Note: the PDK is modified. The flow below ran on ASAP7 with modified .lib files, in which the cells' delays, pin capacitances and power were randomly rescaled. The results are therefore not those of the original ASAP7. The other PDK files (.lef, .gds, wire RC) are unchanged.

===== src/rtl/instr_sequencer.sv =====
// Multi-cycle instruction sequencer for the 8-bit register-file datapath.
// Owns the program counter, fetches 16-bit instruction words, presents the
// opcode/dr/sa/sb fields to the decoder and issues one exec_en per instruction.
// Jumps and conditional branches are resolved from decoder pl/jb/bc, the
// datapath z/n flags and the register-A bus.
// Optional feature macro: SEQ_SINGLE_STEP_EN (adds the step input and a WAIT
// state between instructions).
module instr_sequencer #(
  parameter int              PC_W     = 8,
  parameter logic [PC_W-1:0] RESET_PC = '0,
  parameter logic [6:0]      HALT_OP  = 7'h7F
) (
  input  logic            clk,
  input  logic            rst_n,
  input  logic            start,
`ifdef SEQ_SINGLE_STEP_EN
  input  logic            step,
`endif
  output logic [PC_W-1:0] imem_addr,
  output logic            imem_rd,
  input  logic [15:0]     instr_in,
  output logic [6:0]      opcode,
  output logic [2:0]      dr,
  output logic [2:0]      sa,
  output logic [2:0]      sb,
  output logic            exec_en,
  input  logic            pl,
  input  logic            jb,
  input  logic            bc,
  input  logic [PC_W-1:0] ad_in,
  input  logic            z_flag,
  input  logic            n_flag,
  output logic            busy,
  output logic            halted
);

  typedef enum logic [2:0] {
    S_IDLE,
    S_FETCH,
    S_LATCH,
    S_EXEC,
`ifdef SEQ_SINGLE_STEP_EN
    S_WAIT,
`endif
    S_HALT
  } state_t;

  state_t          r_state;
  logic [PC_W-1:0] r_pc;
  logic            r_imem_rd;
  logic [6:0]      r_opcode;
  logic [2:0]      r_dr;
  logic [2:0]      r_sa;
  logic [2:0]      r_sb;
  logic            r_exec_en;
  logic            r_busy;
  logic            r_halted;

  logic [5:0]      w_offset;
  logic [PC_W-1:0] w_offset_ext;
  logic            w_cond;
  logic [PC_W-1:0] w_next_pc;

  // Branch offset is the 6-bit two's-complement value {dr,sb}, sign-extended
  // to the PC width; all PC arithmetic wraps modulo 2^PC_W.
  assign w_offset     = {r_dr, r_sb};
  assign w_offset_ext = {{(PC_W-6){w_offset[5]}}, w_offset};
  assign w_cond       = bc ? n_flag : z_flag;
  assign w_next_pc    = (pl && jb)     ? ad_in :
                        (pl && w_cond) ? r_pc + w_offset_ext :
                                         r_pc + PC_W'(1);

  assign imem_addr = r_pc;
  assign imem_rd   = r_imem_rd;
  assign opcode    = r_opcode;
  assign dr        = r_dr;
  assign sa        = r_sa;
  assign sb        = r_sb;
  assign exec_en   = r_exec_en;
  assign busy      = r_busy;
  assign halted    = r_halted;

  // Sequencer FSM: state, PC, latched fields and all registered outputs.
  always_ff @(posedge clk or negedge rst_n) begin
    if (!rst_n) begin
      // NOTE: the field registers are plain flops, not a memory array, so they
      // take a reset value like any other state; async reset also kills an
      // in-flight exec_en immediately.
      r_state   <= S_IDLE;
      r_pc      <= RESET_PC;
      r_imem_rd <= 1'b0;
      r_opcode  <= '0;
      r_dr      <= '0;
      r_sa      <= '0;
      r_sb      <= '0;
      r_exec_en <= 1'b0;
      r_busy    <= 1'b0;
      r_halted  <= 1'b0;
    end else begin
      // NOTE: strobes default low every cycle and are re-asserted only on the
      // transition into their state; non-blocking assignments keep every
      // branch below reading this cycle's register values.
      r_imem_rd <= 1'b0;
      r_exec_en <= 1'b0;
      case (r_state)
        S_IDLE: begin
          if (start) begin
            r_pc      <= RESET_PC;
            r_imem_rd <= 1'b1;
            r_busy    <= 1'b1;
            r_state   <= S_FETCH;
          end
        end
        S_FETCH: begin
          r_state <= S_LATCH;
        end
        S_LATCH: begin
          r_opcode  <= instr_in[15:9];
          r_dr      <= instr_in[8:6];
          r_sa      <= instr_in[5:3];
          r_sb      <= instr_in[2:0];
          r_exec_en <= (instr_in[15:9] != HALT_OP);
          r_state   <= S_EXEC;
        end
        S_EXEC: begin
          if (r_opcode == HALT_OP) begin
            r_busy   <= 1'b0;
            r_halted <= 1'b1;
            r_state  <= S_HALT;
          end else begin
            r_pc <= w_next_pc;
`ifdef SEQ_SINGLE_STEP_EN
            r_state <= S_WAIT;
`else
            r_imem_rd <= 1'b1;
            r_state   <= S_FETCH;
`endif
          end
        end
`ifdef SEQ_SINGLE_STEP_EN
        S_WAIT: begin
          if (step) begin
            r_imem_rd <= 1'b1;
            r_state   <= S_FETCH;
          end
        end
`endif
        S_HALT: begin
          if (start) begin
            r_pc      <= RESET_PC;
            r_halted  <= 1'b0;
            r_busy    <= 1'b1;
            r_imem_rd <= 1'b1;
            r_state   <= S_FETCH;
          end
        end
        default: begin
          r_state <= S_IDLE;
        end
      endcase
    end
  end

endmodule


===== config.mk =====
export PLATFORM = asap7
export DESIGN_NAME = instr_sequencer
export DESIGN_NICKNAME = d
export VERILOG_FILES = /design/src/rtl/instr_sequencer.sv
export SDC_FILE = /design/constraint.sdc
export NUM_CORES = 1
export LEC_CHECK = 0
export BUFFER_PORTS_ARGS = -buffer_cell BUFx2_ASAP7_75t_R
export CAP_MARGIN = 20
export CELL_PAD_IN_SITES_DETAIL_PLACEMENT = 2
export CELL_PAD_IN_SITES_GLOBAL_PLACEMENT = 2
export CORE_AREA = 1.5 1.5 11.4 11.6
export CORNER = TC
export DETAILED_ROUTE_END_ITERATION = 10
export DIE_AREA = 0 0 12.9 13.1
export GPL_TIMING_DRIVEN = 0
export PLACE_DENSITY = 0.84
export SLEW_MARGIN = 20
export SYNTH_ARGS = -nofsm -noshare
export SYNTH_HDL_FRONTEND = slang
export SYNTH_SLANG_ARGS = --single-unit
export TC_NLDM_LIB_FILES = /design/modified/asap7sc7p5t_AO_RVT_TT_nldm_211120.lib /design/modified/asap7sc7p5t_INVBUF_RVT_TT_nldm_220122.lib /design/modified/asap7sc7p5t_OA_RVT_TT_nldm_211120.lib /design/modified/asap7sc7p5t_SIMPLE_RVT_TT_nldm_211120.lib /design/modified/asap7sc7p5t_SEQ_RVT_TT_nldm_220123.lib

===== constraint.sdc =====
# times in ps, capacitances in fF
create_clock -name clk -period 730 [get_ports clk]
set_input_delay 146 -clock clk [delete_from_list [all_inputs] [get_ports clk]]
set_output_delay 146 -clock clk [all_outputs]
set_load 5 [all_outputs]

===== asap7_excerpts/config.mk =====
# Excerpt of asap7/config.mk
# A value set with ?= is a default, which the design's own settings replace.
export DONT_USE_CELLS          = *x1p*_ASAP7* *xp*_ASAP7*
export DONT_USE_CELLS          += SDF* ICG*
export IO_PLACER_H             ?= M4
export IO_PLACER_V             ?= M5
export MIN_ROUTING_LAYER       ?= M2
export MIN_CLK_ROUTING_LAYER   ?= M4
export MAX_ROUTING_LAYER       ?= M7

===== asap7_excerpts/tech.lef =====
# Excerpt of asap7/lef/asap7_tech_1x_201209.lef
LAYER M1
  TYPE ROUTING ;
  DIRECTION VERTICAL ;
  PITCH 0.036 ;
  WIDTH 0.018 ;
END M1
LAYER M2
  TYPE ROUTING ;
  DIRECTION HORIZONTAL ;
  WIDTH 0.018 ;
  PITCH 0.045 0.036 ;
END M2
LAYER M3
  TYPE ROUTING ;
  DIRECTION VERTICAL ;
  PITCH 0.036 ;
  WIDTH 0.018 ;
END M3
LAYER M4
  TYPE ROUTING ;
  DIRECTION HORIZONTAL ;
  PITCH 0.048 ;
  WIDTH 0.024 ;
END M4
LAYER M5
  TYPE ROUTING ;
  DIRECTION VERTICAL ;
  PITCH 0.048 ;
  WIDTH 0.024 ;
END M5
LAYER M6
  TYPE ROUTING ;
  DIRECTION HORIZONTAL ;
  PITCH 0.064 ;
  WIDTH 0.032 ;
END M6
LAYER M7
  TYPE ROUTING ;
  DIRECTION VERTICAL ;
  PITCH 0.064 ;
  WIDTH 0.032 ;
  TYPE ROUTING ;
  DIRECTION VERTICAL ;
END M7
# Excerpt of asap7/lef/asap7sc7p5t_28_R_1x_220121a.lef
SITE asap7sc7p5t
  CLASS CORE ;
  SIZE 0.054 BY 0.270 ;
END asap7sc7p5t

===== asap7_excerpts/setRC.tcl =====
# Excerpt of asap7/setRC.tcl
# Resistance in kohm and capacitance in fF, per um of wire. Final timing uses extracted values instead.
set_layer_rc -layer M2 -resistance 4.62311E-02 -capacitance 1.84542E-01
set_layer_rc -layer M3 -resistance 3.63251E-02 -capacitance 1.53955E-01
set_layer_rc -layer M4 -resistance 2.03083E-02 -capacitance 1.89434E-01
set_layer_rc -layer M5 -resistance 1.93005E-02 -capacitance 1.71593E-01
set_layer_rc -layer M6 -resistance 1.18619E-02 -capacitance 1.76146E-01
set_layer_rc -layer M7 -resistance 1.25311E-02 -capacitance 1.47030E-01
set_wire_rc -signal -resistance 3.23151E-02 -capacitance 1.73323E-01
set_wire_rc -clock -resistance 5.13971E-02 -capacitance 1.44549E-01

===== asap7_excerpts/modified/cells.lib =====
/* Modified .lib (not the original ASAP7 values) */
/* Excerpt of the modified library that the flow read. Cells: for some kinds of gate, the type with
   the most instances after synthesis of the first run. It also covers part of the worst setup path
   after layout of the first run. Delay tables are given for some arcs of that path, cut to the rows
   and columns near its slews and loads. Of an arc's conditions, only those that set its delay on
   the path are kept. The other tables are samples, cut to their first index points. All files have
   the units and conditions of the first. Other cells, attributes and tables are omitted. */
/* /design/modified/asap7sc7p5t_AO_RVT_TT_nldm_211120.lib (modified) */
library (asap7sc7p5t_AO_RVT_TT_nldm_211120) {
  delay_model : table_lookup;
  capacitive_load_unit (1,ff);
  leakage_power_unit : "1pW";
  time_unit : "1ps";
  voltage_unit : "1V";
  nom_voltage : 0.7;
  lu_table_template (delay_template_7x7_x1) {
    variable_1 : input_net_transition;
    variable_2 : total_output_net_capacitance;
  }
  power_lut_template (power_template_7x7_x1) {
    variable_1 : input_transition_time;
    variable_2 : total_output_net_capacitance;
  }
  cell (AO21x1_ASAP7_75t_R) {
    area : 0.08748;
    leakage_power () {
      value : 225.679;
    }
    pin (Y) {
      direction : output;
      function : "(A1 * A2) + (B)";
      timing () {
        related_pin : "A1";
        timing_sense : positive_unate;
        timing_type : combinational;
        cell_fall (delay_template_7x7_x1) {
          index_1 ("10, 20");
          index_2 ("0.72, 1.44, 2.88");
          values ( \
            "17.3582, 19.8524, 24.1728", \
            "20.0304, 22.5149, 26.8379" \
          );
        }
      }
      internal_power () {
        related_pin : "B";
        when : "(!A1 * !A2)";
        rise_power (power_template_7x7_x1) {
          index_1 ("5, 10, 20");
          index_2 ("0.72, 1.44");
          values ( \
            "0.0919755, 0.0956647", \
            "0.0881899, 0.0916707", \
            "0.0844808, 0.0874143" \
          );
        }
      }
    }
    pin (A1) {
      direction : input;
      capacitance : 0.583826;
      rise_capacitance : 0.583826;
      fall_capacitance : 0.574853;
    }
    pin (A2) {
      direction : input;
      capacitance : 0.598521;
      rise_capacitance : 0.598521;
      fall_capacitance : 0.59809;
    }
    pin (B) {
      direction : input;
      capacitance : 0.599274;
      rise_capacitance : 0.592735;
      fall_capacitance : 0.599274;
    }
  }
}
/* /design/modified/asap7sc7p5t_INVBUF_RVT_TT_nldm_220122.lib (modified) */
library (asap7sc7p5t_INVBUF_RVT_TT_nldm_211120) {
  lu_table_template (delay_template_7x7_x1) {
    variable_1 : input_net_transition;
    variable_2 : total_output_net_capacitance;
  }
  cell (BUFx2_ASAP7_75t_R) {
    area : 0.0729;
    leakage_power () {
      value : 231.924;
    }
    pin (Y) {
      direction : output;
      function : "A";
    }
    pin (A) {
      direction : input;
      capacitance : 0.550307;
      rise_capacitance : 0.550307;
      fall_capacitance : 0.550257;
    }
  }
  cell (BUFx6f_ASAP7_75t_R) {
    area : 0.1458;
    pin (Y) {
      direction : output;
      function : "A";
      timing () {
        related_pin : "A";
        timing_sense : positive_unate;
        timing_type : combinational;
        cell_fall (delay_template_7x7_x1) {
          index_1 ("10, 20, 40");
          index_2 ("5.76, 11.52");
          values ( \
            "11.563, 13.7481", \
            "13.6178, 15.8031", \
            "17.1693, 19.4306" \
          );
        }
      }
    }
    pin (A) {
      direction : input;
      capacitance : 1.23896;
      rise_capacitance : 1.23774;
      fall_capacitance : 1.23896;
    }
  }
  cell (INVx1_ASAP7_75t_R) {
    area : 0.04374;
    leakage_power () {
      value : 72.1339;
    }
    pin (Y) {
      direction : output;
      function : "!A";
      timing () {
        related_pin : "A";
        timing_sense : negative_unate;
        timing_type : combinational;
        cell_fall (delay_template_7x7_x1) {
          index_1 ("40, 80, 160");
          index_2 ("0.72, 1.44, 2.88");
          values ( \
            "8.62485, 11.5847, 15.9791", \
            "11.2824, 15.4166, 21.5778", \
            "14.637, 20.3053, 28.8376" \
          );
        }
      }
    }
    pin (A) {
      direction : input;
      capacitance : 0.663323;
      rise_capacitance : 0.663323;
      fall_capacitance : 0.663022;
    }
  }
}
/* /design/modified/asap7sc7p5t_OA_RVT_TT_nldm_211120.lib (modified) */
library (asap7sc7p5t_OA_RVT_TT_nldm_211120) {
  lu_table_template (delay_template_7x7_x1) {
    variable_1 : input_net_transition;
    variable_2 : total_output_net_capacitance;
  }
  cell (OA21x2_ASAP7_75t_R) {
    area : 0.10206;
    leakage_power () {
      value : 279.181;
    }
    pin (Y) {
      direction : output;
      function : "(A1 * B) + (A2 * B)";
      timing () {
        related_pin : "B";
        timing_sense : positive_unate;
        timing_type : combinational;
        when : "(A1 * !A2)";
        cell_fall (delay_template_7x7_x1) {
          index_1 ("5, 10, 20");
          index_2 ("2.88, 5.76");
          values ( \
            "12.1369, 15.2807", \
            "13.234, 16.3771", \
            "15.4284, 18.5838" \
          );
        }
      }
    }
    pin (A1) {
      direction : input;
      capacitance : 0.826479;
      rise_capacitance : 0.815246;
      fall_capacitance : 0.826479;
    }
    pin (A2) {
      direction : input;
      capacitance : 0.871488;
      rise_capacitance : 0.870047;
      fall_capacitance : 0.871488;
    }
    pin (B) {
      direction : input;
      capacitance : 0.853254;
      rise_capacitance : 0.853254;
      fall_capacitance : 0.842015;
    }
  }
}
/* /design/modified/asap7sc7p5t_SIMPLE_RVT_TT_nldm_211120.lib (modified) */
library (asap7sc7p5t_SIMPLE_RVT_TT_nldm_211120) {
  lu_table_template (delay_template_7x7_x1) {
    variable_1 : input_net_transition;
    variable_2 : total_output_net_capacitance;
  }
  power_lut_template (power_template_7x7_x1) {
    variable_1 : input_transition_time;
    variable_2 : total_output_net_capacitance;
  }
  cell (AND3x1_ASAP7_75t_R) {
    area : 0.08748;
    leakage_power () {
      value : 94.7144;
    }
    pin (Y) {
      direction : output;
      function : "(A * B * C)";
      timing () {
        related_pin : "A";
        timing_sense : positive_unate;
        timing_type : combinational;
        cell_fall (delay_template_7x7_x1) {
          index_1 ("10, 20, 40");
          index_2 ("0.72, 1.44, 2.88");
          values ( \
            "11.57, 13.5331, 17.1392", \
            "14.0239, 16.0041, 19.6247", \
            "17.4174, 19.4878, 23.2016" \
          );
        }
      }
    }
    pin (A) {
      direction : input;
      capacitance : 0.678218;
      rise_capacitance : 0.677467;
      fall_capacitance : 0.678218;
    }
    pin (B) {
      direction : input;
      capacitance : 0.635967;
      rise_capacitance : 0.635967;
      fall_capacitance : 0.622266;
    }
    pin (C) {
      direction : input;
      capacitance : 0.635133;
      rise_capacitance : 0.635133;
      fall_capacitance : 0.620169;
    }
  }
  cell (FAx1_ASAP7_75t_R) {
    area : 0.20412;
    leakage_power () {
      value : 233.408;
    }
    pin (CON) {
      direction : output;
      function : "(!A * !B) + (!A * !CI) + (!B * !CI)";
      timing () {
        related_pin : "CI";
        timing_sense : negative_unate;
        timing_type : combinational;
        when : "(!A * B)";
        cell_rise (delay_template_7x7_x1) {
          index_1 ("10, 20");
          index_2 ("2.88, 5.76");
          values ( \
            "25.7426, 41.4992", \
            "27.8744, 43.6032" \
          );
        }
      }
    }
    pin (SN) {
      direction : output;
      function : "(A * B * !CI) + (A * !B * CI) + (!A * B * CI) + (!A * !B * !CI)";
    }
    pin (A) {
      direction : input;
      capacitance : 2.75871;
      rise_capacitance : 2.75317;
      fall_capacitance : 2.75871;
    }
    pin (B) {
      direction : input;
      capacitance : 3.01503;
      rise_capacitance : 3.01375;
      fall_capacitance : 3.01503;
    }
    pin (CI) {
      direction : input;
      capacitance : 2.25663;
      rise_capacitance : 2.25337;
      fall_capacitance : 2.25663;
    }
  }
  cell (NAND2x1_ASAP7_75t_R) {
    area : 0.08748;
    leakage_power () {
      value : 120.431;
    }
    pin (Y) {
      direction : output;
      function : "(!A) + (!B)";
      timing () {
        related_pin : "A";
        timing_sense : negative_unate;
        timing_type : combinational;
        cell_rise (delay_template_7x7_x1) {
          index_1 ("5, 10");
          index_2 ("0.72, 1.44");
          values ( \
            "7.05643, 9.07208", \
            "8.2229, 10.3047" \
          );
        }
      }
    }
    pin (A) {
      direction : input;
      capacitance : 1.44567;
      rise_capacitance : 1.44567;
      fall_capacitance : 1.3928;
    }
    pin (B) {
      direction : input;
      capacitance : 1.44588;
      rise_capacitance : 1.44371;
      fall_capacitance : 1.44588;
    }
  }
  cell (NOR2x1_ASAP7_75t_R) {
    area : 0.08748;
    leakage_power () {
      value : 151.816;
    }
    pin (Y) {
      direction : output;
      function : "(!A * !B)";
      timing () {
        related_pin : "A";
        timing_sense : negative_unate;
        timing_type : combinational;
        cell_rise (delay_template_7x7_x1) {
          index_1 ("5, 10, 20");
          index_2 ("0.72, 1.44");
          values ( \
            "6.17244, 8.03836", \
            "7.17242, 9.05307", \
            "8.76012, 10.8528" \
          );
        }
      }
      internal_power () {
        related_pin : "B";
        rise_power (power_template_7x7_x1) {
          index_1 ("5, 10");
          index_2 ("0.72, 1.44");
          values ( \
            "0.189307, 0.193017", \
            "0.183305, 0.189014" \
          );
        }
      }
    }
    pin (A) {
      direction : input;
      capacitance : 1.16158;
      rise_capacitance : 1.11794;
      fall_capacitance : 1.16158;
    }
    pin (B) {
      direction : input;
      capacitance : 1.17993;
      rise_capacitance : 1.17993;
      fall_capacitance : 1.17706;
    }
  }
  cell (OR3x1_ASAP7_75t_R) {
    area : 0.08748;
    leakage_power () {
      value : 144.228;
    }
    pin (Y) {
      direction : output;
      function : "(A) + (B) + (C)";
      timing () {
        related_pin : "B";
        timing_sense : positive_unate;
        timing_type : combinational;
        cell_fall (delay_template_7x7_x1) {
          index_1 ("5, 10, 20");
          index_2 ("0.72, 1.44");
          values ( \
            "21.3956, 24.2028", \
            "22.2851, 25.0818", \
            "24.1536, 26.9515" \
          );
        }
      }
    }
    pin (A) {
      direction : input;
      capacitance : 0.609254;
      rise_capacitance : 0.609254;
      fall_capacitance : 0.607094;
    }
    pin (B) {
      direction : input;
      capacitance : 0.569654;
      rise_capacitance : 0.557995;
      fall_capacitance : 0.569654;
    }
    pin (C) {
      direction : input;
      capacitance : 0.569948;
      rise_capacitance : 0.557202;
      fall_capacitance : 0.569948;
    }
  }
  cell (TIEHIx1_ASAP7_75t_R) {
    area : 0.04374;
    leakage_power () {
      value : 1.04343;
    }
    pin (H) {
      direction : output;
      function : "1";
    }
  }
  cell (XNOR2x2_ASAP7_75t_R) {
    area : 0.16038;
    leakage_power () {
      value : 264.921;
    }
    pin (Y) {
      direction : output;
      function : "(A * B) + (!A * !B)";
      timing () {
        related_pin : "A";
        timing_sense : positive_unate;
        timing_type : combinational;
        when : "B";
        cell_rise (delay_template_7x7_x1) {
          index_1 ("5, 10");
          index_2 ("1.44, 2.88");
          values ( \
            "21.6738, 25.3315", \
            "22.8165, 26.4738" \
          );
        }
      }
    }
    pin (A) {
      direction : input;
      capacitance : 1.36172;
      rise_capacitance : 1.35575;
      fall_capacitance : 1.36172;
    }
    pin (B) {
      direction : input;
      capacitance : 1.31649;
      rise_capacitance : 1.31649;
      fall_capacitance : 1.17008;
    }
  }
}
/* /design/modified/asap7sc7p5t_SEQ_RVT_TT_nldm_220123.lib (modified) */
library (asap7sc7p5t_SEQ_RVT_TT_nldm_220123) {
  lu_table_template (delay_template_7x7) {
    variable_1 : input_net_transition;
    variable_2 : total_output_net_capacitance;
  }
  power_lut_template (passive_power_template_7x1) {
    variable_1 : input_transition_time;
  }
  cell (DFFASRHQNx1_ASAP7_75t_R) {
    area : 0.37908;
    leakage_power () {
      value : 467.459;
    }
    pin (QN) {
      direction : output;
      function : "IQN";
      timing () {
        related_pin : "CLK";
        timing_sense : non_unate;
        timing_type : rising_edge;
        cell_rise (delay_template_7x7) {
          index_1 ("5, 10");
          index_2 ("0.72, 1.44, 2.88");
          values ( \
            "43.0802, 47.437, 54.6013", \
            "44.529, 48.8843, 56.0535" \
          );
        }
      }
    }
    pin (CLK) {
      direction : input;
      capacitance : 0.462899;
      rise_capacitance : 0.462899;
      fall_capacitance : 0.461096;
      internal_power () {
        when : "(!D * !RESETN * !SETN * !QN)";
        rise_power (passive_power_template_7x1) {
          index_1 ("5, 10, 20");
          values ( \
            "0.176229, 0.174311, 0.17109" \
          );
        }
      }
    }
    pin (D) {
      direction : input;
      capacitance : 0.561679;
      rise_capacitance : 0.561679;
      fall_capacitance : 0.558755;
    }
    pin (RESETN) {
      direction : input;
      capacitance : 0.73979;
      rise_capacitance : 0.73979;
      fall_capacitance : 0.737324;
    }
    pin (SETN) {
      direction : input;
      capacitance : 1.07945;
      rise_capacitance : 1.07724;
      fall_capacitance : 1.07945;
    }
    ff (IQN,IQNN) {
      clear : "!SETN";
      clocked_on : "CLK";
      next_state : "!D";
      preset : "!RESETN";
    }
  }
}

Results with the modified .lib:
**Yosys cells after proc, flatten, opt, wreduce, memory -nomap -nowiden**

Cells that the tools add are included.

- Word-level logic and storage cells: 50
- Flip-flop bits (word level): 31
- Output and inout bits: 28
- Bits of input ports: 32

- Mux-type cells: 19
- Reduce and logical (&&, ||, !) cells: 9
- Eq/ne operators: 10
- Add/sub/neg operators: 2

Operators by type and width:

| kind | number |
|---|---|
| 8-bit 2-to-1 mux | 4 |
| 8-bit one-hot mux with 2 select lines | 1 |
| 3-bit one-hot mux with 4 select lines | 1 |
| 3-bit AND reduction | 3 |
| 8-bit by 1-bit adder with 8-bit output (second input constant) | 1 |
| 8-bit adder | 1 |
| 1-bit 2-to-1 mux | 8 |
| 7-bit == test (second input constant) | 1 |
| 7-bit inequality test (second input constant) | 1 |
| 3-bit by 2-bit == test with 1-bit output (second input constant) | 2 |
| 3-bit 2-to-1 mux | 2 |
| 2-bit inequality test (second input constant) | 3 |
| 1-bit one-hot mux with 2 select lines | 3 |
| 2-bit nonzero test | 2 |
| 3-bit by 1-bit == test with 1-bit output (second input constant) | 1 |
| 3-bit == test (second input constant) | 1 |
| 3-bit logical NOT | 1 |
| 1-bit logical AND | 2 |
| 2-bit by 1-bit inequality test with 1-bit output (second input constant) | 1 |
| 2-bit OR reduction | 1 |

**Depth between registers and ports, before layout**

Gate-level depths: netlist of the first run.

- Word-level depth: 6
- Depth in mapped cells: 12
- Depth with buffers taken out: 11

**Least setup slack after synthesis of the first run**

OpenSTA, ideal clock, no wires.

- Path kind: in2reg
- Start: input port n_flag
- End: register r_pc[6] (netlist: imem_addr[6])
- Required time: 723.0 ps
- Setup slack: 332.4 ps
- Arrival time: 390.5 ps
- Path buffers: 1
- Stages on the path: 12
- Library setup time: 7.0 ps
- Cells stage by stage: AND2x4 > AO21x2 > BUFx6f > AO21x1 > FAx1 > INVx1 > AO221x1 > OA21x2 > OA222x2 > OR4x1 > AND3x1 > OR3x1

- Word-level cells in the longest chain between the ends: 6

Ends and longest elaborated chain:

| item | RTL line | text |
|---|---|---|
| start, declared | 32 | `input logic n_flag,` |
| 1-bit 2-to-1 mux | 68 | `assign w_cond = bc ? n_flag : z_flag;` |
| 1-bit logical AND | 70 | `(pl && w_cond) ? r_pc + w_offset_ext :` |
| 8-bit 2-to-1 mux | 70 |  |
| 8-bit 2-to-1 mux | 69 | `assign w_next_pc = (pl && jb) ? ad_in :` |
| 8-bit 2-to-1 mux | 126 | `if (r_opcode == HALT_OP) begin` |
| 8-bit one-hot mux with 2 select lines | 105 | `case (r_state)` |
| end signal, assigned | 131 | `r_pc <= w_next_pc;` |
| end, declared | 49 | `logic [PC_W-1:0] r_pc;` |

No other way between the ends. The select of a mux whose other input is x is not followed.
A chain may end at the register's enable or synchronous reset.

**Worst setup path after layout of the first run**

- Start: input port bc
- End: register r_pc[6] (netlist: imem_addr[6])

- Word-level cells in the longest chain between the ends: 6

Ends and longest elaborated chain:

| item | RTL line | text |
|---|---|---|
| start, declared | 29 | `input logic bc,` |
| 1-bit 2-to-1 mux | 68 |  |
| 1-bit logical AND | 70 |  |
| 8-bit 2-to-1 mux | 70 |  |
| 8-bit 2-to-1 mux | 69 |  |
| 8-bit 2-to-1 mux | 126 |  |
| 8-bit one-hot mux with 2 select lines | 105 |  |

No other way between the ends. The select of a mux whose other input is x is not followed.

**Use of the excerpt's cells after synthesis of the first run**

Cells by type:

| library cell | number | area of all instances (um^2) |
|---|---|---|
| INVx1 | 36 | 1.575 |
| DFFASRHQNx1 | 31 | 11.751 |
| AO21x1 | 30 | 2.624 |
| NOR2x1 | 23 | 2.012 |
| AND3x1 | 19 | 1.662 |
| OR3x1 | 14 | 1.225 |
| BUFx2 | 10 | 0.729 |
| OA21x2 | 7 | 0.714 |
| XNOR2x2 | 4 | 0.642 |
| NAND2x1 | 4 | 0.350 |
| BUFx6f | 2 | 0.292 |
| FAx1 | 1 | 0.204 |
| TIEHIx1 | 1 | 0.044 |
| other types (31) | 79 | 9.229 |
| total | 261 | 33.053 |

**Worst setup path after layout of the first run, arc by arc**

Extracted parasitics: loads include the wires, and delays are computed at the effective capacitance, not at the whole load.

- Path kind: in2reg
- Input arrival: 146.0 ps

Arc by arc:

| library cell | pins | edges | input wire delay (ps) | input slew (ps) | load (fF) | arc delay (ps) | output arrival (ps) |
|---|---|---|---|---|---|---|---|
| BUFx2 | A -> Y | fall -> fall | 0.1 | 0.3 | 2.08 | 10.5 | 156.6 |
| AND2x4 | B -> Y | fall -> fall | 0.2 | 7.0 | 1.94 | 13.3 | 170.0 |
| AO21x2 | B -> Y | fall -> fall | 0.1 | 6.1 | 3.81 | 25.2 | 195.4 |
| BUFx6f | A -> Y | fall -> fall | 0.4 | 16.5 | 9.73 | 13.9 | 209.7 |
| AO21x1 | A1 -> Y | fall -> fall | 1.0 | 10.5 | 2.47 | 23.0 | 233.7 |
| FAx1 | CI -> CON | fall -> rise | 0.2 | 18.5 | 4.66 | 37.1 | 271.1 |
| INVx1 | A -> Y | rise -> fall | 0.3 | 71.9 | 1.61 | 15.3 | 286.7 |
| AO221x1 | B1 -> Y | fall -> fall | 0.1 | 17.6 | 0.90 | 25.5 | 312.2 |
| OA21x2 | B -> Y | fall -> fall | 0.0 | 10.9 | 4.21 | 14.7 | 326.9 |
| OA222x2 | B2 -> Y | fall -> fall | 0.3 | 13.3 | 1.87 | 20.2 | 347.5 |
| OR4x1 | D -> Y | fall -> fall | 0.3 | 9.5 | 2.01 | 34.4 | 382.1 |
| AND3x1 | A -> Y | fall -> fall | 0.2 | 18.5 | 0.66 | 13.5 | 395.8 |
| OR3x1 | B -> Y | fall -> fall | 0.0 | 6.1 | 0.59 | 21.1 | 417.0 |

- Arrival time: 417.0 ps
- Required time: 754.6 ps
- Setup slack: 337.7 ps

Results with the modified .lib:
==> Flow_metrics.wiki, run 1 <==
{| class="wikitable"
! Metric !! Value
|-
| Status || complete, no violations
|-
| Post-layout min period || 392 ps
|-
| Beginning of the worst register-to-register path || sb[0]
|-
| Top_reg_cell synth || DFFASRHQNx1_ASAP7_75t_R
|-
| M4 Use GR || 0.0259
|-
| Insertion delay of the later-clocked pin in the worst-skew pair || 30 ps
|-
| Number of register bits inferred by synthesis || 31
|-
| Terminus of the critical flop-to-flop path || imem_addr[6]
|-
| Clock slew at the register clock pins of the worst setup and hold paths || 19 ps
|-
| Required @ worst endpoint || 755 ps
|-
| Post-synthesis cell count || 261
|-
| Number of search-and-repair iterations in the first detailed-routing pass || 3
|-
| Number of distinct library cell variants in the gate-level netlist after synthesis || 44
|-
| Setup violation total in the final timing report || 0
|-
| Largest driver fanout on the critical path || 10
|-
| RSZ-0062 raised after global routing || no
|-
| H-tree levels || 2
|-
| Slew at the pin with the worst max-slew slack || 97.0 ps
|-
| Class of the most critical setup path || in -> reg
|-
| Wirelength per Cell || 2.11 µm
|-
| VDD IR-drop max || 1.40 mV
|-
| Post-route setup slack || 338 ps
|-
| TritonCTS clock tree || built
|-
| Remaining number of nets flagged by the antenna check after routing || 0
|-
| Most numerous cell in the Yosys netlist || INVx1_ASAP7_75t_R
|-
| Top cell types by occurrence after synthesis || INVx1_ASAP7_75t_R (36), DFFASRHQNx1_ASAP7_75t_R (31), AO21x1_ASAP7_75t_R (30)
|-
| Area of the die || 169 µm²
|-
| Post-synthesis area per instance || 0.127 µm²
|-
| Maximum clock skew at final layout || 3.31 ps
|-
| # nets final || 389
|-
| Post-CTS sizing || 0
|-
| Top-Level Pins || 60
|-
| Total negative slack || 0 ps
|-
| CTS sink count || 31
|-
| Global-route wire length before repair || 1440 µm
|-
| Post-CTS setup buffer count || 0
|-
| Maximum number of pins on one net before global-route repair || 32
|-
| CP Capture Type || flip-flop
|-
| Type of element launching the critical path || input port
|-
| Avg Vias per Cell || 6.53
|-
| Post-synthesis sequential area ratio || 0.356
|-
| Remaining routing DRC violations || 0
|-
| Area of placed instances || 40.7 µm²
|-
| Starting utilization of the core area || 0.344
|-
| Final RePlAce weighted congestion || 0.522
|-
| Arrival time at the worst endpoint || 417 ps
|-
| Sum of overflow across all layers after global routing || 0
|-
| Async S/R FF share, synth || 1.00
|-
| Power, Total || 323 µW
|-
| Number of pins with negative max-slew slack in the final report || 0
|-
| Final hold violation count || 0
|-
| Power density relative to cell area || 7750 mW/mm²
|-
| Largest buffer count on any clock path || 2
|-
| DRC violation total after the first TritonRoute iteration || 72
|-
| Area added between synthesis and finish || 26.2%
|-
| M2 demand-to-capacity share in global routing || 0.138
|-
| Post-Layout Inst Area || 41.7 µm²
|-
| Highest Clock Rate || 2.55 GHz
|-
| All-layer global routing usage || 0.0672
|-
| Worst hold path endpoint || busy
|-
| Via count of the first global-routing pass || 2870
|-
| Overall via count from detail_route || 2803
|-
| Slew headroom || 0.697
|-
| Fraction of final layout cells sized beyond drive strength 1 || 0.367
|-
| Buffer cell driving the clock tree root || BUFx2_ASAP7_75t_R
|-
| R2R cell count || 10
|-
| Worst setup slack before clock tree synthesis || 308 ps
|-
| CTS Buf Count || 5
|-
| Number of hold buffers added after CTS || 0
|-
| Yosys top cell area share || 0.356
|-
| Source of the worst hold timing path || busy
|-
| Cell type with the highest aggregate area in the netlist || DFFASRHQNx1_ASAP7_75t_R
|-
| Port Buf Inserts || 58
|-
| P_leak || 46.6 nW
|-
| # Max-Cap Violations || 0
|-
| Period utilization || 0.537
|-
| Synth warnings || 1
|-
| Final Util || 0.434
|-
| Width of the die || 12.9 µm
|-
| M3 Use GR || 0.145
|-
| Row count || 36
|-
| R2R setup slack || 427 ps
|-
| Final antenna diode count || 0
|-
| Cell Area, Synth || 33.1 µm²
|-
| Leading post-synthesis cells by cell area || DFFASRHQNx1_ASAP7_75t_R (36%), AO21x1_ASAP7_75t_R (7.9%), NOR2x1_ASAP7_75t_R (6.1%), AND3x1_ASAP7_75t_R (5.0%), INVx1_ASAP7_75t_R (4.8%)
|-
| Hold Path Class || reg -> reg
|-
| Hold Path Cell Cnt || 2
|-
| Final HPWL DP || 719 µm
|-
| Final wirelength || 907 µm
|-
| Placeable Area || 96.1 µm²
|-
| Top Usage Layer GRT || M3
|-
| Y dimension of the die || 13.1 µm
|}
==> stage by stage <==
step | std cells | hold WS [ps]
after floorplan | 291 | 55.9
after global placement | 421 | 55.4
after detailed placement | 421 | 56.3
after CTS | 429 | 55.9
after global routing | 429 | 57.6
final | 429 | 54.9
==> worst max-delay path: stages <==
cell	delay, ps
BUFx2_ASAP7_75t_R	10
AND2x4_ASAP7_75t_R	13
AO21x2_ASAP7_75t_R	25
BUFx6f_ASAP7_75t_R	14
AO21x1_ASAP7_75t_R	23
FAx1_ASAP7_75t_R	37
INVx1_ASAP7_75t_R	15
AO221x1_ASAP7_75t_R	25
OA21x2_ASAP7_75t_R	15
OA222x2_ASAP7_75t_R	20
OR4x1_ASAP7_75t_R	34
AND3x1_ASAP7_75t_R	13
OR3x1_ASAP7_75t_R	21
==> logic make-up (layout without fill, tap and decap cells) <==
family          count (synthesis)  after routing  synth area share
compound gates                 61             61             0.200
xor+xnor                        8              8            0.0401
fa+ha+maj                       2              2            0.0101
buf+inv                        57            123             0.101
flops                          31             31             0.356
other cells                     1             31           0.00132
simple gates                  101            101             0.291
==> power breakdown <==
group	internal [mW]	switching (mW)	total [mW]
registers	0.0511	0.0227	0.0737
clock network	0.0227	0.0188	0.0415
logic	0.0771	0.131	0.208
total	0.151	0.172	0.323
==> worst max-delay path by stage <==
| stage | from | end | slack, ps | cells past startpoint |
|---|---|---|---|---|
| floorplan | n_flag | imem_addr[6] | 332 | 12 |
| global placement | bc | imem_addr[6] | 309 | 13 |
| detailed placement | bc | imem_addr[6] | 308 | 13 |
| CTS | bc | imem_addr[6] | 340 | 13 |
| global route | bc | imem_addr[6] | 331 | 13 |
| finish | bc | imem_addr[6] | 338 | 13 |
==> area by class of cell <==
cell class              count  area [µm²]
fillers                   657        54.3
multi-input cells         172        17.9
flip-flops and latches     31        11.8
repair buffers             58        4.23
well taps                  72        2.10
inverters                  39        1.75
plain buffers              18        1.60
tie cells                  31        1.36
clock buffers               8        1.04
==> layout by cell type, fill, tap and decap left out, drive strengths merged, types with 2 or more instances in the layout <==
cell,instances
AND2,10
AND3,19
AND4,13
AND5,2
AO21,31
AO22,3
AO32,3
AOI21,5
BUF,84
DFFASRHQN,31
INV,39
NAND2,4
NOR2,23
NOR3,2
OA21,7
OA211,5
OR2,3
OR3,15
OR4,6
OR5,3
TIEHI,31
XNOR2,6
XOR2,2
==> metal layers <==
layer	share of wire	routed length, µm
M6	0	0
M3	0.50	449
M5	0.035	32
M2	0.39	355
M7	0	0
M4	0.077	70
==> sequential cells by signal, summed over array words and instances (netlist names) <==
signal	cells
r_state	3
imem_rd	1
exec_en	1
dr	3
opcode	7
imem_addr	8
sa	3
sb	3
halted	1
busy	1
(Power assumes the default switching activity.)
==> inputs of run 2 (changes only) <==
--- a/config.mk
+++ b/config.mk
@@ -9,12 +9,12 @@
 export CAP_MARGIN = 20
 export CELL_PAD_IN_SITES_DETAIL_PLACEMENT = 2
 export CELL_PAD_IN_SITES_GLOBAL_PLACEMENT = 2
-export CORE_AREA = 1.5 1.5 11.4 11.6
+export CORE_AREA = 1.5 1.5 12 12.2
 export CORNER = TC
 export DETAILED_ROUTE_END_ITERATION = 10
-export DIE_AREA = 0 0 12.9 13.1
+export DIE_AREA = 0 0 13.5 13.7
 export GPL_TIMING_DRIVEN = 0
-export PLACE_DENSITY = 0.84
+export PLACE_DENSITY = 0.79
 export SLEW_MARGIN = 20
 export SYNTH_ARGS = -nofsm -noshare
 export SYNTH_HDL_FRONTEND = slang
==> constraint.sdc (replaced) <==
# times in ps, capacitances in fF
create_clock -name clk -period 330 [get_ports clk]
set_input_delay 66 -clock clk [delete_from_list [all_inputs] [get_ports clk]]
set_output_delay 66 -clock clk [all_outputs]
set_load 5 [all_outputs]
Results with the modified .lib:
==> run 2 against run 1 <==
- largest power group unchanged
- sequential power grew 120%
- first-iteration DRC count shrank 58%
- highest routed layer unchanged
- worst setup slack lost 320 ps
- non-clock buffer count is the same
- clock power grew 85%
- global-route usage shrank 1.0 points
- worst hold slack lost 18 ps
- via count shrank 2.0%
- clock skew grew 0.21 ps
==> Flow_metrics.wiki, run 2 (synthesis results as in run 1) <==
{| class="wikitable"
! Metric !! Value
|-
| Final Util || 0.378
|-
| Leading cell type in the layout, fill and taps excluded || BUFx2_ASAP7_75t_R
|-
| Cell with the largest stage delay on the worst path || FAx1_ASAP7_75t_R
|-
| Setup violation total in the final timing report || 0
|-
| Maximum clock skew at final layout || 3.52 ps
|-
| Post-route setup slack || 16.2 ps
|-
| Crit path from || bc
|-
| Width of the die || 13.5 µm
|-
| Global-route wire length before repair || 1390 µm
|-
| Final antenna diode count || 0
|-
| CP Capture Type || flip-flop
|-
| Period utilization || 0.951
|-
| Overall via count from detail_route || 2748
|-
| Class of the most critical setup path || in -> reg
|-
| CTS Buf Count || 5
|-
| Slew at the pin with the worst max-slew slack || 96.2 ps
|-
| VDD IR-drop max || 4.30 mV
|-
| Leading cell types in the layout, fill and taps excluded || BUFx2_ASAP7_75t_R (74), INVx1_ASAP7_75t_R (36), DFFASRHQNx1_ASAP7_75t_R (31), TIEHIx1_ASAP7_75t_R (31), AO21x1_ASAP7_75t_R (30)
|-
| Beginning of the worst register-to-register path || sb[0]
|-
| Insertion delay of the later-clocked pin in the worst-skew pair || 30 ps
|-
| Fraction of final layout cells sized beyond drive strength 1 || 0.367
|-
| Post-CTS sizing || 0
|-
| Worst setup slack before clock tree synthesis || -12.4 ps
|-
| Final RePlAce weighted congestion || 0.532
|-
| RSZ-0062 raised after global routing || no
|-
| Number of pins with negative max-slew slack in the final report || 0
|-
| Highest Clock Rate || 3.19 GHz
|-
| Number of hold buffers added after CTS || 0
|-
| Via count of the first global-routing pass || 2774
|-
| Y dimension of the die || 13.7 µm
|-
| Crit path cell chain || BUFx2 > AND2x4 > AO21x2 > BUFx6f > AO21x1 > FAx1 > INVx1 > AO221x1 > OA21x2 > OA222x2 > OR4x1 > AND3x1 > OR3x1
|-
| Post-layout min period || 314 ps
|-
| Area of the die || 185 µm²
|-
| # Max-Cap Violations || 0
|-
| Wirelength per Cell || 2.01 µm
|-
| P_leak || 45.9 nW
|-
| Final HPWL DP || 698 µm
|-
| CTS sink count || 31
|-
| Total of fill cells in the finished design || 703
|-
| Post-CTS setup buffer count || 0
|-
| Remaining number of nets flagged by the antenna check after routing || 0
|-
| Footprint of the multi-input gates || 17.9 µm²
|-
| TritonCTS clock tree || built
|-
| Largest buffer count on any clock path || 2
|-
| Number of search-and-repair iterations in the first detailed-routing pass || 3
|-
| Largest register FFs || 8
|-
| Remaining routing DRC violations || 0
|-
| Sum of overflow across all layers after global routing || 0
|-
| Port Buf Inserts || 58
|-
| Area added between synthesis and finish || 26.1%
|-
| Stage delay of the slowest cell on the critical path || 37 ps
|-
| Slew headroom || 0.699
|-
| All-layer global routing usage || 0.0569
|-
| Row count || 39
|-
| Avg Vias per Cell || 6.32
|-
| Placeable Area || 110 µm²
|-
| Status || complete, no violations
|-
| H-tree levels || 2
|-
| Arrival time at the worst endpoint || 338 ps
|-
| Final wirelength || 875 µm
|-
| Buffer cell driving the clock tree root || BUFx2_ASAP7_75t_R
|-
| Top-Level Pins || 60
|-
| Clock slew at the register clock pins of the worst setup and hold paths || 19 ps
|-
| Starting utilization of the core area || 0.300
|-
| Area used by sequential logic in the layout || 11.8 µm²
|-
| DRC violation total after the first TritonRoute iteration || 30
|-
| # nets final || 389
|-
| Required @ worst endpoint || 354 ps
|-
| Final hold violation count || 0
|-
| Power density relative to cell area || 16700 mW/mm²
|-
| Largest driver fanout on the critical path || 10
|-
| Maximum number of pins on one net before global-route repair || 32
|-
| Hold Path Class || in -> async
|-
| Type of element launching the critical path || input port
|}
-- run 2: changes by cell type in the layout (fill, tap and decap cells not counted) --
cell,change
BUFx2_ASAP7_75t_R,+1
INVx2_ASAP7_75t_R,+1
BUFx8_ASAP7_75t_R,-2
-- run 2: layout make-up --
cell class | count | share of cell area
inverter | 39 | 0.0420
sequential | 31 | 0.282
clock buffer | 7 | 0.0182
multi-input combinational | 172 | 0.430
clock inverter | 1 | 0.00140
tie | 31 | 0.0325
tap | 78 | 0.0546
timing repair buffer | 58 | 0.101
buffer | 18 | 0.0385
-- run 2: metrics by stage --
step / cells / total power, mW / hold WS (ps) / area, µm² / TNS (ps)
2_1_floorplan: 291 / 0.525 / 48.2 / 34.4 / 0
3_3_place_gp: 427 / 0.620 / 55.6 / 40.9 / -10.1
3_5_place_dp: 427 / 0.625 / 55.9 / 40.9 / -12.4
4_1_cts: 435 / 0.703 / 42.9 / 41.7 / 0
5_1_grt: 435 / 0.728 / 42.2 / 41.7 / 0
6_report: 435 / 0.698 / 36.9 / 41.7 / 0
-- run 2: routing by layer --
| layer | GRT usage | wire [µm] |
|---|---|---|
| M2 | 0.123 | 339 |
| M3 | 0.116 | 434 |
| M4 | 0.0267 | 78 |
| M5 | 0.0103 | 23 |
| M6 | 0 | 0 |
| M7 | 0 | 0 |
-- run 2: critical path, delay by kind of cell --
kind                       cells  cell delay, ps
AOI/OAI and AO/OA              5             108
and+or+nand+nor                4              84
buffers and inverters          3              38
adders and majority gates      1              37
-- run 2: final timing paths --
check                                to  depth (start not counted)  slack (ps)
min                        imem_addr[7]                          1          37
max reg2reg                imem_addr[6]                         10          25
max in group asynchronous     opcode[5]                          1         263
min in group clk                  sb[2]                          2          47
min reg2reg                        busy                          2          55
max                        imem_addr[6]                         13          16
-- run 2: where the power goes --
group          total, mW  leakage [nW]  internal, mW  switching (mW)
clock             0.0769          1.64        0.0354          0.0415
combinational      0.458          35.8         0.170           0.287
sequential         0.163          8.48         0.113          0.0498
